File: src/rtl/matmul_pkg.sv
// Shared types and default sizes for the matrix-vector sequencing controller.
package matmul_pkg;

    localparam int DEPTH_DEF      = 8;
    localparam int DATA_WIDTH_DEF = 8;
    localparam int ADDR_W_DEF     = 16;
    localparam int WORD_W_DEF     = DEPTH_DEF * DATA_WIDTH_DEF;

    typedef enum logic [2:0] {
        IDLE,
        CLEAR,
        FETCH,
        FILL,
        RUN,
        DRAIN,
        DONE
    } state_t;

endpackage

File: src/rtl/matmul_seq_ctrl_if.sv
// Word-wide memory read port: read/waitrequest request side, readdatavalid return side.
interface matmul_seq_ctrl_if
    import matmul_pkg::*;
#(
    parameter int ADDR_W = ADDR_W_DEF,
    parameter int WORD_W = WORD_W_DEF
);
    logic              mem_rd;
    logic [ADDR_W-1:0] mem_addr;
    logic              mem_waitrequest;
    logic [WORD_W-1:0] mem_rdata;
    logic              mem_rdvalid;

    modport master (
        output mem_rd, mem_addr,
        input  mem_waitrequest, mem_rdata, mem_rdvalid
    );

    modport slave (
        input  mem_rd, mem_addr,
        output mem_waitrequest, mem_rdata, mem_rdvalid
    );
endinterface

File: src/rtl/matmul_fetch.sv
// Issues DEPTH+1 consecutive word reads and captures the in-order returns into a local buffer.
module matmul_fetch
    import matmul_pkg::*;
#(
    parameter int DEPTH      = DEPTH_DEF,
    parameter int DATA_WIDTH = DATA_WIDTH_DEF,
    parameter int ADDR_W     = ADDR_W_DEF
) (
    input  logic                                        clk,
    input  logic                                        rst,
    input  logic                                        load,
    input  logic [ADDR_W-1:0]                           base_addr,
    input  logic                                        active,
    matmul_seq_ctrl_if.master                           mem,
    output logic [DEPTH:0][DEPTH-1:0][DATA_WIDTH-1:0]   buf_q,
    output logic                                        finished
);
    localparam int            CW      = $clog2(DEPTH + 2);
    localparam logic [CW-1:0] N_RD    = CW'(DEPTH + 1);
    localparam logic [CW-1:0] LAST_RD = CW'(DEPTH);

    logic [ADDR_W-1:0] base_q;
    logic [CW-1:0]     iss_cnt;
    logic [CW-1:0]     ret_cnt;
    logic              issue;
    logic              ret;

    // Address is a pure function of registered state, so it holds while stalled.
    assign mem.mem_rd   = active && (iss_cnt != N_RD);
    assign mem.mem_addr = mem.mem_rd ? base_q + ADDR_W'(iss_cnt) : '0;
    assign issue        = mem.mem_rd && !mem.mem_waitrequest;
    assign ret          = active && mem.mem_rdvalid && (ret_cnt != N_RD);
    // Signalled on the last return so the buffer is complete at the next edge.
    assign finished     = ret && (ret_cnt == LAST_RD);

    always_ff @(posedge clk or posedge rst) begin
        if (rst) begin
            base_q  <= '0;
            iss_cnt <= '0;
            ret_cnt <= '0;
        end else if (load) begin
            base_q  <= base_addr;
            iss_cnt <= '0;
            ret_cnt <= '0;
        end else begin
            if (issue) iss_cnt <= iss_cnt + 1'b1;
            if (ret)   ret_cnt <= ret_cnt + 1'b1;
        end
    end

    always_ff @(posedge clk) begin
        if (ret) begin
            for (int i = 0; i <= DEPTH; i++) begin
                if (ret_cnt == CW'(i)) buf_q[i] <= mem.mem_rdata;
            end
        end
    end

endmodule

File: src/rtl/matmul_seq_ctrl.sv
// Sequencer for the matrix-vector datapath: fetch, fill FIFOs column by column,
// run FIFOs/MACs for DEPTH products, drain the read latency, pulse done.
module matmul_seq_ctrl
    import matmul_pkg::*;
#(
    parameter int DEPTH      = DEPTH_DEF,
    parameter int DATA_WIDTH = DATA_WIDTH_DEF,
    parameter int ADDR_W     = ADDR_W_DEF,
    parameter int RD_LAT     = 1
) (
    input  logic                        clk,
    input  logic                        rst,
    input  logic                        start,
    input  logic [ADDR_W-1:0]           base_addr,
    output logic                        busy,
    output logic                        done,
    matmul_seq_ctrl_if.master           mem,
    output logic                        clear,
    output logic [DEPTH-1:0]            a_wren,
    output logic [DEPTH*DATA_WIDTH-1:0] a_wdata,
    output logic                        b_wren,
    output logic [DATA_WIDTH-1:0]       b_wdata,
    output logic                        fifo_rden,
    output logic                        mac_en
);
    localparam int            SW         = $clog2(DEPTH + RD_LAT + 1);
    localparam int            KW         = (DEPTH > 1) ? $clog2(DEPTH) : 1;
    localparam logic [SW-1:0] COL_LAST   = SW'(DEPTH - 1);
    localparam logic [SW-1:0] DRAIN_LAST = SW'((RD_LAT > 0) ? RD_LAT - 1 : 0);

    state_t        state;
    state_t        state_nx;
    logic [SW-1:0] step;
    logic [KW-1:0] k;
    logic          fetch_done;

    logic [DEPTH:0][DEPTH-1:0][DATA_WIDTH-1:0] buf_q;
    logic [DEPTH-1:0][DATA_WIDTH-1:0]          a_col;

    matmul_fetch #(
        .DEPTH      (DEPTH),
        .DATA_WIDTH (DATA_WIDTH),
        .ADDR_W     (ADDR_W)
    ) u_fetch (
        .clk       (clk),
        .rst       (rst),
        .load      (state == IDLE && start),
        .base_addr (base_addr),
        .active    (state == FETCH),
        .mem       (mem),
        .buf_q     (buf_q),
        .finished  (fetch_done)
    );

    // step counts cycles within FILL/RUN/DRAIN and restarts on every transition.
    always_ff @(posedge clk or posedge rst) begin
        if (rst) begin
            state <= IDLE;
            step  <= '0;
        end else begin
            state <= state_nx;
            step  <= (state_nx != state) ? '0 : step + 1'b1;
        end
    end

    always_comb begin
        state_nx = state;
        case (state)
            IDLE:    if (start)              state_nx = CLEAR;
            CLEAR:                           state_nx = FETCH;
            FETCH:   if (fetch_done)         state_nx = FILL;
            FILL:    if (step == COL_LAST)   state_nx = RUN;
            RUN:     if (step == COL_LAST)   state_nx = (RD_LAT == 0) ? DONE : DRAIN;
            DRAIN:   if (step == DRAIN_LAST) state_nx = DONE;
            DONE:                            state_nx = IDLE;
            default:                         state_nx = IDLE;
        endcase
    end

    assign k = step[KW-1:0];

    always_comb begin
        busy      = (state != IDLE);
        clear     = (state == CLEAR);
        done      = (state == DONE);
        fifo_rden = (state == RUN);
        b_wren    = (state == FILL);
        a_wren    = {DEPTH{state == FILL}};
        a_col     = '0;
        b_wdata   = '0;
        if (state == FILL) begin
            for (int r = 0; r < DEPTH; r++) a_col[r] = buf_q[r][k];
            b_wdata = buf_q[DEPTH][k];
        end
    end

    assign a_wdata = a_col;

    // mac_en is fifo_rden delayed by the FIFO read latency.
    generate
        if (RD_LAT == 0) begin : g_no_dly
            assign mac_en = fifo_rden;
        end else begin : g_dly
            logic [RD_LAT-1:0] vld_pipe;
            always_ff @(posedge clk or posedge rst) begin
                if (rst) vld_pipe <= '0;
                else     vld_pipe <= RD_LAT'({vld_pipe, fifo_rden});
            end
            assign mac_en = vld_pipe[RD_LAT-1];
        end
    endgenerate

endmodule

File: src/flat_wrapper.sv
// flat-port wrapper written by rule: the top's interface ports become plain ports
module matmul_seq_ctrl_flat import matmul_pkg::*;
#(
    parameter int DEPTH      = DEPTH_DEF,
    parameter int DATA_WIDTH = DATA_WIDTH_DEF,
    parameter int ADDR_W     = ADDR_W_DEF,
    parameter int RD_LAT     = 1
)
  (clk, rst, start, base_addr, busy, done, clear, a_wren, a_wdata, b_wren, b_wdata, fifo_rden, mac_en, mem_mem_rd, mem_mem_addr, mem_mem_waitrequest, mem_mem_rdata, mem_mem_rdvalid);
  matmul_seq_ctrl_if #(.ADDR_W(ADDR_W), .WORD_W((DEPTH * (DATA_WIDTH_DEF)))) mem_i ();
  input  logic clk;
  input  logic rst;
  input  logic start;
  input  logic [ADDR_W-1:0] base_addr;
  output logic busy;
  output logic done;
  output logic clear;
  output logic [DEPTH-1:0] a_wren;
  output logic [DEPTH*DATA_WIDTH-1:0] a_wdata;
  output logic b_wren;
  output logic [DATA_WIDTH-1:0] b_wdata;
  output logic fifo_rden;
  output logic mac_en;
  output wire logic [$bits(mem_i.mem_rd)-1:0] mem_mem_rd;
  output wire logic [$bits(mem_i.mem_addr)-1:0] mem_mem_addr;
  input wire logic [$bits(mem_i.mem_waitrequest)-1:0] mem_mem_waitrequest;
  input wire logic [$bits(mem_i.mem_rdata)-1:0] mem_mem_rdata;
  input wire logic [$bits(mem_i.mem_rdvalid)-1:0] mem_mem_rdvalid;
  assign mem_mem_rd = mem_i.mem_rd;
  assign mem_mem_addr = mem_i.mem_addr;
  assign mem_i.mem_waitrequest = mem_mem_waitrequest;
  assign mem_i.mem_rdata = mem_mem_rdata;
  assign mem_i.mem_rdvalid = mem_mem_rdvalid;
  matmul_seq_ctrl #(.DEPTH(DEPTH), .DATA_WIDTH(DATA_WIDTH), .ADDR_W(ADDR_W), .RD_LAT(RD_LAT)) u_core (.clk(clk), .rst(rst), .start(start), .base_addr(base_addr), .busy(busy), .done(done), .mem(mem_i), .clear(clear), .a_wren(a_wren), .a_wdata(a_wdata), .b_wren(b_wren), .b_wdata(b_wdata), .fifo_rden(fifo_rden), .mac_en(mac_en));
endmodule
File: config.mk
export PLATFORM = ihp-sg13g2
export DESIGN_NAME = matmul_seq_ctrl_flat
export DESIGN_NICKNAME = d
export VERILOG_FILES = /design/src/rtl/matmul_pkg.sv /design/src/rtl/matmul_seq_ctrl_if.sv /design/src/rtl/matmul_fetch.sv /design/src/rtl/matmul_seq_ctrl.sv /design/src/flat_wrapper.sv
export SDC_FILE = /design/constraint.sdc
export NUM_CORES = 1
export LEC_CHECK = 0
export BUFFER_PORTS_ARGS = -buffer_cell sg13g2_buf_2
export CELL_PAD_IN_SITES_DETAIL_PLACEMENT = 0
export CELL_PAD_IN_SITES_GLOBAL_PLACEMENT = 2
export CORE_ASPECT_RATIO = 0.75
export CORE_MARGIN = 20
export CORE_UTILIZATION = 46
export CTS_CLUSTER_DIAMETER = 100
export DETAILED_ROUTE_END_ITERATION = 12
export PLACE_DENSITY_LB_ADDON = 0.15
export SYNTH_ARGS = -nofsm -noshare
export SYNTH_HDL_FRONTEND = slang
export SYNTH_SLANG_ARGS = --single-unit
File: constraint.sdc
create_clock -name clk -period 1.3 [get_ports clk]
set_input_delay 0 -clock clk [delete_from_list [all_inputs] [get_ports clk]]
set_output_delay 0 -clock clk [all_outputs]
set_load 0.02 [all_outputs]
File: ihp-sg13g2_excerpts/config.mk
# From ihp-sg13g2/config.mk (excerpt)
# A value set with ?= is a default, which the design's own settings replace.
export DONT_USE_CELLS += \
sg13g2_lgcp_1 \
sg13g2_sighold \
sg13g2_slgcp_1 \
sg13g2_dfrbp_2
export IO_PLACER_V ?= Metal2
export IO_PLACER_H ?= Metal3
export MIN_ROUTING_LAYER    ?= Metal2
export MAX_ROUTING_LAYER    ?= Metal5
File: ihp-sg13g2_excerpts/tech.lef
# From ihp-sg13g2/lef/sg13g2_tech.lef (excerpt)
LAYER Metal1
  TYPE ROUTING ;
  DIRECTION HORIZONTAL ;
  PITCH 0.42 ;
  WIDTH 0.16 ;
END Metal1
LAYER Metal2
  TYPE ROUTING ;
  DIRECTION VERTICAL ;
  PITCH 0.48 ;
  WIDTH 0.20 ;
END Metal2
LAYER Metal3
  TYPE ROUTING ;
  DIRECTION HORIZONTAL ;
  PITCH 0.42 ;
  WIDTH 0.20 ;
END Metal3
LAYER Metal4
  TYPE ROUTING ;
  DIRECTION VERTICAL ;
  PITCH 0.48 ;
  WIDTH 0.20 ;
END Metal4
LAYER Metal5
  TYPE ROUTING ;
  DIRECTION HORIZONTAL ;
  PITCH 0.42 ;
  WIDTH 0.20 ;
END Metal5
# From ihp-sg13g2/lef/sg13g2_stdcell.lef (excerpt)
SITE CoreSite
  CLASS CORE ;
  SIZE 0.48 BY 3.78 ;
END CoreSite
File: ihp-sg13g2_excerpts/setRC.tcl
# From ihp-sg13g2/setRC.tcl (excerpt)
# Resistance in kohm and capacitance in pF, per um of wire. Final timing uses extracted values instead.
set_layer_rc -layer Metal2 -resistance 2.53519E-03 -capacitance 1.69121E-04
set_layer_rc -layer Metal3 -resistance 1.54329E-03 -capacitance 1.82832E-04
set_layer_rc -layer Metal4 -resistance 6.31424E-04 -capacitance 1.66454E-04
set_layer_rc -layer Metal5 -resistance 6.84051E-04 -capacitance 8.57431E-05
set_wire_rc -signal -resistance 2.07259E-03 -capacitance 1.73072E-04
set_wire_rc -clock -resistance 2.48603E-03 -capacitance 1.44812E-04
File: ihp-sg13g2_excerpts/cells.lib
/* An excerpt, not the whole library; the values are those that the flow read. It holds, for a
   selection of cell families, the type with the most total area after synthesis of run 1. It also
   covers part of the worst setup path after layout of run 1. Delay tables are given for some arcs
   of that path, cut to the rows and columns near its slews and loads. Everything else is left out.
   */
/* ihp-sg13g2/lib/sg13g2_stdcell_typ_1p20V_25C.lib */
library (sg13g2_stdcell_typ_1p20V_25C) {
  delay_model : table_lookup;
  capacitive_load_unit (1,pf);
  leakage_power_unit : "1pW";
  time_unit : "1ns";
  voltage_unit : "1V";
  nom_temperature : 25;
  nom_voltage : 1.2;
  operating_conditions (sg13g2_stdcell_typ_1p20V_25C) {
    process : 1;
    temperature : 25;
    voltage : 1.2;
  }
  lu_table_template (TIMING_DELAY_7x7ds1) {
    variable_1 : input_net_transition;
    variable_2 : total_output_net_capacitance;
  }
  cell (sg13g2_a21oi_1) {
    area : 9.072;
    cell_leakage_power : 114.477;
    pin (Y) {
      direction : "output";
      function : "!((A1*A2)+B1)";
      max_capacitance : 0.3;
    }
    pin (A1) {
      direction : "input";
      capacitance : 0.00301392;
    }
    pin (A2) {
      direction : "input";
      capacitance : 0.00304949;
    }
    pin (B1) {
      direction : "input";
      capacitance : 0.00287829;
    }
  }
  cell (sg13g2_buf_2) {
    area : 9.072;
    pin (X) {
      direction : "output";
      function : "A";
      max_capacitance : 0.6;
      timing () {
        related_pin : "A";
        timing_sense : positive_unate;
        timing_type : combinational;
        cell_fall (TIMING_DELAY_7x7ds1) {
          index_1 ("0.0186, 0.0966");
          index_2 ("0.001, 0.0468, 0.078");
          values ( \
            "0.0610477, 0.122568, 0.157706", \
            "0.0973287, 0.160149, 0.195372" \
          );
        }
      }
    }
    pin (A) {
      direction : "input";
      capacitance : 0.00261926;
    }
  }
  cell (sg13g2_buf_8) {
    area : 23.5872;
    cell_leakage_power : 692.69;
    pin (X) {
      direction : "output";
      function : "A";
      max_capacitance : 2.4;
    }
    pin (A) {
      direction : "input";
      capacitance : 0.00856578;
    }
  }
  cell (sg13g2_dfrbpq_1) {
    area : 48.9888;
    cell_leakage_power : 510.516;
    pin (Q) {
      direction : "output";
      function : "IQ";
      max_capacitance : 0.3;
    }
    pin (CLK) {
      direction : "input";
      capacitance : 0.00276968;
    }
    pin (D) {
      direction : "input";
      capacitance : 0.00141962;
    }
    pin (RESET_B) {
      direction : "input";
      capacitance : 0.00508666;
    }
    ff (IQ,IQN) {
      clear : "RESET_B'";
      clocked_on : "CLK";
      next_state : "D";
    }
  }
  cell (sg13g2_dfrbpq_2) {
    area : 50.8032;
    pin (Q) {
      direction : "output";
      function : "IQ";
      max_capacitance : 0.6;
      timing () {
        related_pin : "CLK";
        timing_sense : non_unate;
        timing_type : rising_edge;
        cell_rise (TIMING_DELAY_7x7ds1) {
          index_1 ("0.0186, 0.0966, 0.174");
          index_2 ("0.001, 0.0468");
          values ( \
            "0.167479, 0.239245", \
            "0.205028, 0.276785", \
            "0.230715, 0.302456" \
          );
        }
      }
    }
    pin (CLK) {
      direction : "input";
      capacitance : 0.00277906;
    }
    pin (D) {
      direction : "input";
      capacitance : 0.00142328;
    }
    pin (RESET_B) {
      direction : "input";
      capacitance : 0.00513072;
    }
    ff (IQ,IQN) {
      clear : "RESET_B'";
      clocked_on : "CLK";
      next_state : "D";
    }
  }
  cell (sg13g2_mux2_1) {
    area : 18.144;
    cell_leakage_power : 246.339;
    pin (X) {
      direction : "output";
      function : "(!S*A0)+(S*A1)";
      max_capacitance : 0.3;
    }
    pin (A0) {
      direction : "input";
      capacitance : 0.00278055;
    }
    pin (A1) {
      direction : "input";
      capacitance : 0.00288461;
    }
    pin (S) {
      direction : "input";
      capacitance : 0.00505031;
    }
  }
  cell (sg13g2_nor4_2) {
    area : 21.7728;
    pin (Y) {
      direction : "output";
      function : "!(A+B+C+D)";
      max_capacitance : 0.6;
      timing () {
        related_pin : "D";
        timing_sense : negative_unate;
        timing_type : combinational;
        cell_fall (TIMING_DELAY_7x7ds1) {
          index_1 ("0.174, 0.3294");
          index_2 ("0.001, 0.0468");
          values ( \
            "0.0596324, 0.158041", \
            "0.0744208, 0.210536" \
          );
        }
      }
    }
    pin (A) {
      direction : "input";
      capacitance : 0.00575888;
    }
    pin (B) {
      direction : "input";
      capacitance : 0.00571716;
    }
    pin (C) {
      direction : "input";
      capacitance : 0.00567206;
    }
    pin (D) {
      direction : "input";
      capacitance : 0.00553397;
    }
  }
  cell (sg13g2_or4_1) {
    area : 14.5152;
    pin (X) {
      direction : "output";
      function : "(A+B+C+D)";
      max_capacitance : 0.3;
      timing () {
        related_pin : "C";
        timing_sense : positive_unate;
        timing_type : combinational;
        cell_fall (TIMING_DELAY_7x7ds1) {
          index_1 ("0.0186, 0.0966");
          index_2 ("0.001, 0.0234, 0.039");
          values ( \
            "0.166238, 0.252877, 0.294672", \
            "0.191865, 0.279143, 0.320768" \
          );
        }
      }
    }
    pin (A) {
      direction : "input";
      capacitance : 0.00258785;
    }
    pin (B) {
      direction : "input";
      capacitance : 0.00249715;
    }
    pin (C) {
      direction : "input";
      capacitance : 0.00246439;
    }
    pin (D) {
      direction : "input";
      capacitance : 0.00238229;
    }
  }
}
# Word-level counts from Yosys, hierarchy flattened
# Index checks and enable logic that the tools add are counted.
# Widths: inputs -> output; s select.
# classes
n_addsub	4
order_cmp	1
n_eq_ne	18
muxes	32
n_reduce_logical	22
# op_table
cell	n
$bmux 8 s3	9
$mux 8	10
$mux 64	1
$eq 4x3->1 const B	5
$mux 4	5
$pmux 3 s6	1
$reduce_and 2->1	9
$add 16x4->16	1
$mux 16	1
$mux 3	5
$add 4x1->4 const B	3
$eq 3x3->1 const B	3
$eq 4x2->1 const B	2
$logic_not 4->1	2
$ne 4x4->1 const B	2
$eq 3x2->1 const B	2
$logic_and 1x1->1	6
$eq 4x1->1 const B	1
$eq 4x4->1 const B	1
$lt 3x4->1 const B	1
$reduce_bool 2->1	2
$eq 3x1->1 const B	1
$logic_not 3->1	1
$ne 3x3->1	1
2 further kinds	2
# word_totals
regBits	608
inputBits	85
out_inout_bits	103
elab_cells	155

# Longest topological paths before layout
# Gate-level depths: netlist of run 1.
# depth
ltp_word	8
mapped_depth	9
ltp_nobuf	6

# Hierarchy
# Synthesis of run 1 repeated with hierarchy kept, for this count alone.
# unflattened
cells_unflattened	1949
hier_area_um2	51835.6
# by_module_without_submodules
module	n_inst	cells_each	area_each_um2	seq_area_each_um2
matmul_fetch	1	1470	42823.4	29393.3
matmul_seq_ctrl	1	479	9012.1	391.9

# Worst setup path before layout of run 1
# OpenSTA, ideal clock, no wires.
# synth_path
path_type	flip-flop to flip-flop
from	register u_core.state[1]
to	register u_core.u_fetch.buf_q[0] (netlist name)
setup_time_ns	0.122
arrival_time_ns	1.048
t_required_ns	1.178
path_slack_ns	0.130
path_stages_with_launch	9
n_path_buf	3
synth_period_minus_slack_ns	1.170
cell_sequence	dfrbpq_1 nor2b_2 and3_1 nand3b_1 buf_2 nor3_2 buf_8 buf_8 mux2_1
# synth_via
elab_chain_cells	4
# synth_lines
item	line	rtl
from (decl)	matmul_seq_ctrl.sv:31	state_t state;
from (signal assigned)	matmul_seq_ctrl.sv:61	state <= state_nx;
$eq 3x2->1	matmul_seq_ctrl.sv:49	.active (state == FETCH),
$logic_and 1x1->1 (2 in series)	matmul_fetch.sv:32	assign ret = active && mem.mem_rdvalid && (ret_cnt != N_RD);
$reduce_and 2->1 (no source line)	--	
# Every way passes these cells.
# A chain may end at the register's enable or synchronous reset.

# Worst setup path after layout of run 1
# layout_path
from	register u_core.u_fetch.iss_cnt[1]
to	output mem_mem_addr[10]
# layout_via
elab_chain_cells	3
elab_cells_between_ends	4
classes_between	add/sub (1); eq/ne (1); mux (1); reduce/logical (1)
# layout_lines
item	line	rtl
from (decl)	matmul_fetch.sv:23	logic [CW-1:0] iss_cnt;
from (signal assigned)	matmul_fetch.sv:46	if (issue) iss_cnt <= iss_cnt + 1'b1;
branches (longest 2 deep; another with $add 16x4->16)	--	
$mux 16 *	matmul_fetch.sv:30	assign mem.mem_addr = mem.mem_rd ? base_q + ADDR_W'(iss_cnt) : '0;
to (decl)	flat_wrapper.sv:25	output wire logic [$bits(mem_i.mem_addr)-1:0] mem_mem_addr;
# Mark *: on every way between the ends.

# Cells and area after synthesis of run 1, for the excerpt's cell types
# synth_cell_usage
lib_cell	n	area_um2
dfrbpq_1	608	29785.2
mux2_1	590	10705.0
buf_8	46	1085.0
a21oi_1	84	762.0
buf_2	35	317.5
or4_1	6	87.1
nor4_2	1	21.8
types not in the excerpt (30)	600	9841.3
all cells	1970	52604.9

# Slew, load and delay along the final worst setup path of run 1
# With extracted wires. A load is pins plus wire; the timer also models wire resistance, so a delay can differ from the table's value at that load.
# layout_path_start
path_type	flip-flop to output port
launch_clk_at_ns	0.3297
# layout_arcs
lib_cell	arc	edge_in_out	input_wire_delay_ns	in_slew_ns	output_load_pF	arc_delay_ns	out_arrival_ns
dfrbpq_2	CLK->Q	rise->rise	0.0000	0.0259	0.0227	0.2048	0.5345
a22oi_1	B1->Y	rise->fall	0.0005	0.0580	0.0167	0.1216	0.6566
nor4_1	B->Y	fall->rise	0.0002	0.1187	0.0071	0.2138	0.8706
nor4_2	D->Y	rise->fall	0.0001	0.1768	0.0192	0.0989	0.9696
buf_8	A->X	fall->fall	0.0006	0.0673	0.0456	0.1017	1.0719
buf_2	A->X	fall->fall	0.0011	0.0329	0.0212	0.0948	1.1678
or4_1	C->X	fall->fall	0.0002	0.0443	0.0039	0.1859	1.3539
o21ai_1	B1->Y	fall->rise	0.0000	0.0442	0.0047	0.0479	1.4018
buf_2	A->X	rise->rise	0.0000	0.0848	0.0231	0.1220	1.5238
# layout_capture
arrival_time_ns	1.5242
t_required_ns	1.3000
path_slack_ns	-0.2242

==> impl_metrics.tcl, run 1 <==
set metrics [dict create \
    status "finished with violations" \
    violations "max-fanout violations, negative setup slack" \
    vias 18200 \
    r2r_cells 10 \
    max_stage_delay_ps 210 \
    worstReg2RegEnd "u_core.u_fetch.buf_q[338]$_DFFE_PP_" \
    crit_chain "a22oi_1 -> nor4_1 -> nor4_2 -> buf_8 -> buf_2 -> or4_1 -> o21ai_1 -> buf_2" \
    postSynthCellCount 1970 \
    finalCritPeriodShare_pct 117 \
    numCtsBuffers 93 \
    num_io_pins 188 \
    drt_pre_antenna_iters 5 \
    cts_tree "done" \
    critPathCapture "mem_mem_addr[10]" \
    hp-class "input port to async pin" \
    die_h_um 333 \
    clkLatencyLatePin_ps 340 \
    antenna_cells 0 \
    ys.warnings.count 1 \
    wl_um 117000 \
    core_um2 112000 \
    dieArea_um2 143000 \
    gr-total-overflow 0 \
    ir_worst_vdd_v 0.0252 \
    synth_cell_type_count 37 \
    synth_area_um2 52600 \
    max_freq_mhz 656 \
    crit_start "u_core.u_fetch.iss_cnt[1]$_DFFE_PP0P_" \
    post-synth-top-count-cell "dfrbpq_1" \
    grt_setup_unrepaired "true" \
    antenna_found_initial 0 \
    gp_congestion 0.487 \
    avgSynthCellArea_um2 26.7 \
    critPathSlowestCell "nor4_1" \
    hold_viol 0 \
    cts_buffer_depth 3 \
    drive_above_1_share_pct 24.3 \
    worst_pin_slew_ps 344 \
    crit_fanout 5 \
    synth-seq-area-share_pct 56.6 \
    synth_top_area_share_pct 56.6 \
    clk_pin_slew_ps 30 \
    maxCapViolations 0 \
    syn_to_final_growth_pct 40.2 \
    slew_viol_final 0 \
    reg2reg_slack_ps -170 \
    powerDensity_nw_per_um2 1200 \
    viasPerCell 5.77 \
    synth_top_area_cell "dfrbpq_1" \
    reg2reg_from "u_core.state[1]$_DFF_PP0_" \
    worst_slack_ps -224 \
    drc 0 \
    ys_seq_elements 608 \
    start_util_pct 46.9 \
    startpoint_type "register" \
    worst_clock_skew_ps 8.26 \
    drv_fanout 1 \
    ant_nets 0 \
    wl_per_cell_um 37.0 \
    grt_pass1_wl_um 164000 \
    synth_ff_type "dfrbpq_1" \
    crit_path_end_kind "output port" \
    grt_usage_pct 10.1 \
    nets 3235 \
    root_buffer "buf_16" \
    finalPower_mw 88.2 \
    io_buffer_count 187 \
    htree_levels 4 \
    crit_type "register to output port" \
    crit_top_cell "buf_2" \
    slew_headroom_pct 86.3 \
    num_rows 76 \
    setup_viol 570 \
    die_w_um 430 \
    timing.setup.tns_ps -54880 \
    cts.sinks 608 \
    grt_max_degree 17 \
    p_leak_nw 3190 \
    tapCellCount 0 \
    required_ps 1300 \
    hpwl_um 87700 \
    period_minus_slack_ps 1520 \
    synth_common_cells "608 x dfrbpq_1, 590 x mux2_1, 144 x mux4_1" \
    cp_data_arrival_time_ps 1520 \
    drt_iter0_drc 623 \
    grt_pass1_vias 19900 \
    synthTopCellsByArea "dfrbpq_1 57%, mux2_1 20%, mux4_1 10%" \
]
## how the worst min path moves through the flow
stage / start / to
floorplan: start / u_core.u_fetch.ret_cnt[0]$_DFFE_PP0P_
global placement: base_addr[4] / u_core.u_fetch.base_q[4]$_DFFE_PP0P_
detailed placement: base_addr[5] / u_core.u_fetch.base_q[5]$_DFFE_PP0P_
CTS: rst / u_core.mac_en$_DFF_PP0_
global route: rst / u_core.u_fetch.base_q[6]$_DFFE_PP0P_
finish: rst / u_core.u_fetch.base_q[6]$_DFFE_PP0P_
## critical path, delay by kind of cell (launching register included)
| kind | cells | cell delay, ps |
|---|---|---|
| AOI/OAI and AO/OA | 2 | 170 |
| DFF | 1 | 200 |
| and+or+nand+nor | 3 | 500 |
| buffers and inverters | 3 | 310 |
## layer usage
layer   vias to the layer above  wire length, µm  part of all wire (%)  global-route usage, %
Metal5                        -                0                     0                      0
Metal4                        0             1200                   1.0                 0.0867
Metal3                      156            54500                    47                   17.9
Metal2                     8518            60800                    52                   22.9
Metal1                     9503                -                     -                      -
## report_power, final
group / switching [mW] / internal, mW
Combinational: 11.6 / 18.8
Sequential: 3.28 / 38.0
Clock: 5.67 / 10.8
## per-stage QoR
stage	setup WS, ps	std cells	instance area [µm²]	hold WS, ps	util (%)
2_1_floorplan	130	2545	56800	81.3	-
3_3_place_gp	-104	2857	60100	162	53.6
3_5_place_dp	-483	2859	60100	174	53.6
4_1_cts	-298	3069	68100	56.3	60.8
5_1_grt	-395	3152	73700	60.3	65.8
6_report	-224	3152	73700	104	65.8
## cell type report
class	count	area [µm²]
fillers	4772	38400
tie cells	576	4180
inverters	13	88.9
flip-flops and latches	608	29800
repair buffers	739	14800
multi-input cells	1119	20500
clock buffers	97	4400
## registers in the layout (all words and copies together) (netlist names)
| register | flops |
|---|---|
| u_core.u_fetch.buf_q | 576 |
| u_core.u_fetch.base_q | 16 |
| u_core.step | 4 |
| u_core.u_fetch.iss_cnt | 4 |
| u_core.u_fetch.ret_cnt | 4 |
| u_core.state | 3 |
| u_core.mac_en | 1 |
## placed cells by master, fill, tap and decap left out, drive strengths merged
cell,count
dlygate4sd3,83
or2,3
and2,2
a22oi,1
a21oi,84
nand3b,4
and4,1
mux4,144
nor2b,3
nor3,15
and3,4
nand2b,74
inv,13
xnor2,13
or3,6
buf,753
nor2,27
o21ai,18
mux2,590
nand2,100
tiehi,576
nand4,3
dfrbpq,608
xor2,4
nand3,9
a21o,1
nor4,6
a221oi,1
or4,6
## what timing repair did
item | CTS | global route
setup buffers | 35 | 98
cloned | 0 | 0
endpoints found under the hold margin | 167 | 0
resized for setup | 249 | 454
hold buffers | 83 | 0
pin swaps | 46 | 79
endpoints found under the setup margin | 523 | 668
## kinds of logic (layout without fill, tap and decap cells)
kind of cell / after synthesis / in the layout / share of synthesized area (%)
XOR/XNOR: 17 / 17 / 0.469
flip-flops: 608 / 608 / 56.6
AO/OA/AOI/OAI: 105 / 105 / 1.83
multiplexers: 734 / 734 / 30.8
other: 1 / 576 / 0.0138
buffers and inverters: 242 / 849 / 5.90
AND/OR/NAND/NOR: 263 / 263 / 4.39
(Power assumes the default switching activity.)
==> run 2, diff against run 1 <==
SETUP_SLACK_MARGIN = 0.05   (was unset)
==> run 2 against run 1 <==
Compared with the run above: sequential power about the same; critical endpoint is now mem_mem_addr[13]; clock skew down 1.6 ps; the run still ends with max-fanout violations, negative setup slack unresolved; core utilization up 0.18 points.
==> impl_metrics.tcl, run 2 (synthesis gave the netlist of run 1 again) <==
set metrics [dict create \
    status "finished with violations" \
    violations "max-fanout violations, negative setup slack" \
    antenna_found_initial 0 \
    r2r_cells 11 \
    startpoint_type "register" \
    crit_chain "a22oi_1 -> nor4_2 -> nor4_2 -> buf_8 -> buf_16 -> buf_8 -> nor2_2 -> o21ai_1 -> buf_2" \
    worst_slack_ps -243 \
    core_um2 112000 \
    hp-class "input port to async pin" \
    root_buffer "buf_16" \
    finalCritPeriodShare_pct 119 \
    powerDensity_nw_per_um2 1190 \
    antenna_cells 0 \
    max_freq_mhz 648 \
    crit_type "register to output port" \
    hold_viol 0 \
    num_rows 76 \
    critPathSlowestCell "nor4_2" \
    gr-total-overflow 0 \
    p_leak_nw 3180 \
    die_w_um 430 \
    syn_to_final_growth_pct 40.5 \
    max_stage_delay_ps 250 \
    reg2reg_slack_ps -180 \
    n_fill_cell 4763 \
    required_ps 1300 \
    maxCapViolations 0 \
    worstReg2RegEnd "u_core.u_fetch.buf_q[322]$_DFFE_PP_" \
    top_register "u_core.u_fetch.buf_q" \
    period_minus_slack_ps 1540 \
    grt_pass1_wl_um 164000 \
    drv_fanout 1 \
    p_sw_mw 20.6 \
    path_buf_inv 4 \
    grt_pass1_vias 20000 \
    timing.setup.tns_ps -54830 \
    drive_above_1_share_pct 24.6 \
    grt_max_degree 17 \
    holdWs_ps 109 \
    seqCellArea_um2 29800 \
    cts_tree "done" \
    num_io_pins 188 \
    cp_top_family "buffers and inverters" \
    crit_fanout 8 \
    pwr-share-seq_pct 46.8 \
    grt_setup_unrepaired "true" \
    reg_top3 "u_core.u_fetch.buf_q (576), u_core.u_fetch.base_q (16)" \
    slew_viol_final 0 \
    viasPerCell 5.74 \
    die_h_um 333 \
    grt_usage_pct 10.1 \
    setup_viol 594 \
    ir_worst_vdd_v 0.0253 \
    wl_per_cell_um 37.0 \
    clk_pin_slew_ps 30 \
    critPathCapture "mem_mem_addr[13]" \
    p_int_mw 67.5 \
    hpwl_um 87700 \
    crit_start "u_core.u_fetch.iss_cnt[1]$_DFFE_PP0P_" \
    final_cell_mix "597 x dfrbpq_1, 590 x mux2_1, 576 x tiehi" \
    place_area_um2 60100 \
    cts_buffer_depth 3 \
    largest_reg_flops 576 \
    slew_headroom_pct 85.9 \
    cts.sinks 608 \
    vias 18200 \
    dieArea_um2 143000 \
    drc 0 \
    clkLatencyLatePin_ps 330 \
    worst_clock_skew_ps 6.71 \
    final_area_um2 73900 \
    gp_congestion 0.487 \
    drt_pre_antenna_iters 4 \
    wl_um 117000 \
    swShare_pct 23.4 \
    multi_input_area_um2 20500 \
    combPwrFrac_pct 34.4 \
    nets 3248 \
    cp_data_arrival_time_ps 1540 \
    ant_nets 0 \
    reg2reg_from "u_core.state[1]$_DFF_PP0_" \
    drt_iter0_drc 661 \
    layout_commonest_cell "dfrbpq_1" \
    tapCellCount 0 \
    power_frac_clock_pct 18.7 \
    start_util_pct 46.9 \
    worst_pin_slew_ps 353 \
    path_depth 9 \
    numCtsBuffers 93 \
    io_buffer_count 187 \
    crit_path_end_kind "output port" \
    htree_levels 4 \
]
[run 2: cell types whose count changed in the layout (fill, tap and decap cells not counted), sizes merged]
cell / delta
buf: +13
[run 2: worst reg2reg max path, stage by stage (launching register included)]
cell      delay [ps]
dfrbpq_1         180
nor2b_2          120
buf_1             80
nand3_1          110
nor3_2           160
buf_1            110
nand3_1          100
buf_4            130
buf_16           100
buf_8             80
buf_16            70
mux2_1           120
[run 2: what timing repair did]
item	4_1_cts	5_1_grt
pin swaps	47	80
resized for setup	235	472
hold buffers	83	0
setup endpoints to repair	615	696
setup buffers	32	104
endpoints found under the hold margin	167	0
[run 2: cell type report]
class,count,share of cell area [%]
Sequential cell,608,40.3
Clock buffer,97,5.95
Tie cell,576,5.65
Timing Repair Buffer,752,20.2
Inverter,13,0.120
Multi-Input combinational cell,1119,27.7
[run 2: routing by layer]
metal   part of all wire (%)  track usage, %  routed length [µm]  vias to the layer above
Metal1                     -               -                   -                     9534
Metal2                    52            22.9               61000                     8447
Metal3                    47            17.9               54500                      181
Metal4                   1.3           0.107                1470                        0
Metal5                     0               0                   0                        -
[run 2: power by group through the flow]
stage | clock network (mW) | logic, mW | registers (mW)
2_1_floorplan | 0 | 16.9 | 40.0
3_3_place_gp | 0 | 23.4 | 41.1
3_5_place_dp | 0 | 23.7 | 41.4
4_1_cts | 16.6 | 26.2 | 41.2
5_1_grt | 17.3 | 32.2 | 41.9
6_report | 16.5 | 30.3 | 41.3
[run 2: worst min path at each step]
stage,startpoint,endpoint,cells past startpoint
final,rst,u_core.u_fetch.base_q[6]$_DFFE_PP0P_,2
after floorplan,start,u_core.u_fetch.ret_cnt[0]$_DFFE_PP0P_,1
after global placement,base_addr[4],u_core.u_fetch.base_q[4]$_DFFE_PP0P_,3
after global routing,rst,u_core.u_fetch.base_q[6]$_DFFE_PP0P_,2
after CTS,rst,u_core.mac_en$_DFF_PP0_,2
after detailed placement,base_addr[5],u_core.u_fetch.base_q[5]$_DFFE_PP0P_,3
[run 2: stage by stage]
| step | setup WS [ps] | instances | power [mW] | utilization [%] |
|---|---|---|---|---|
| 2_1_floorplan | 130 | 2545 | 56.8 | - |
| 3_3_place_gp | -104 | 2857 | 64.5 | 53.6 |
| 3_5_place_dp | -483 | 2859 | 65.1 | 53.6 |
| 4_1_cts | -298 | 3070 | 84.0 | 60.6 |
| 5_1_grt | -395 | 3165 | 91.4 | 65.9 |
| 6_report | -243 | 3165 | 88.1 | 65.9 |
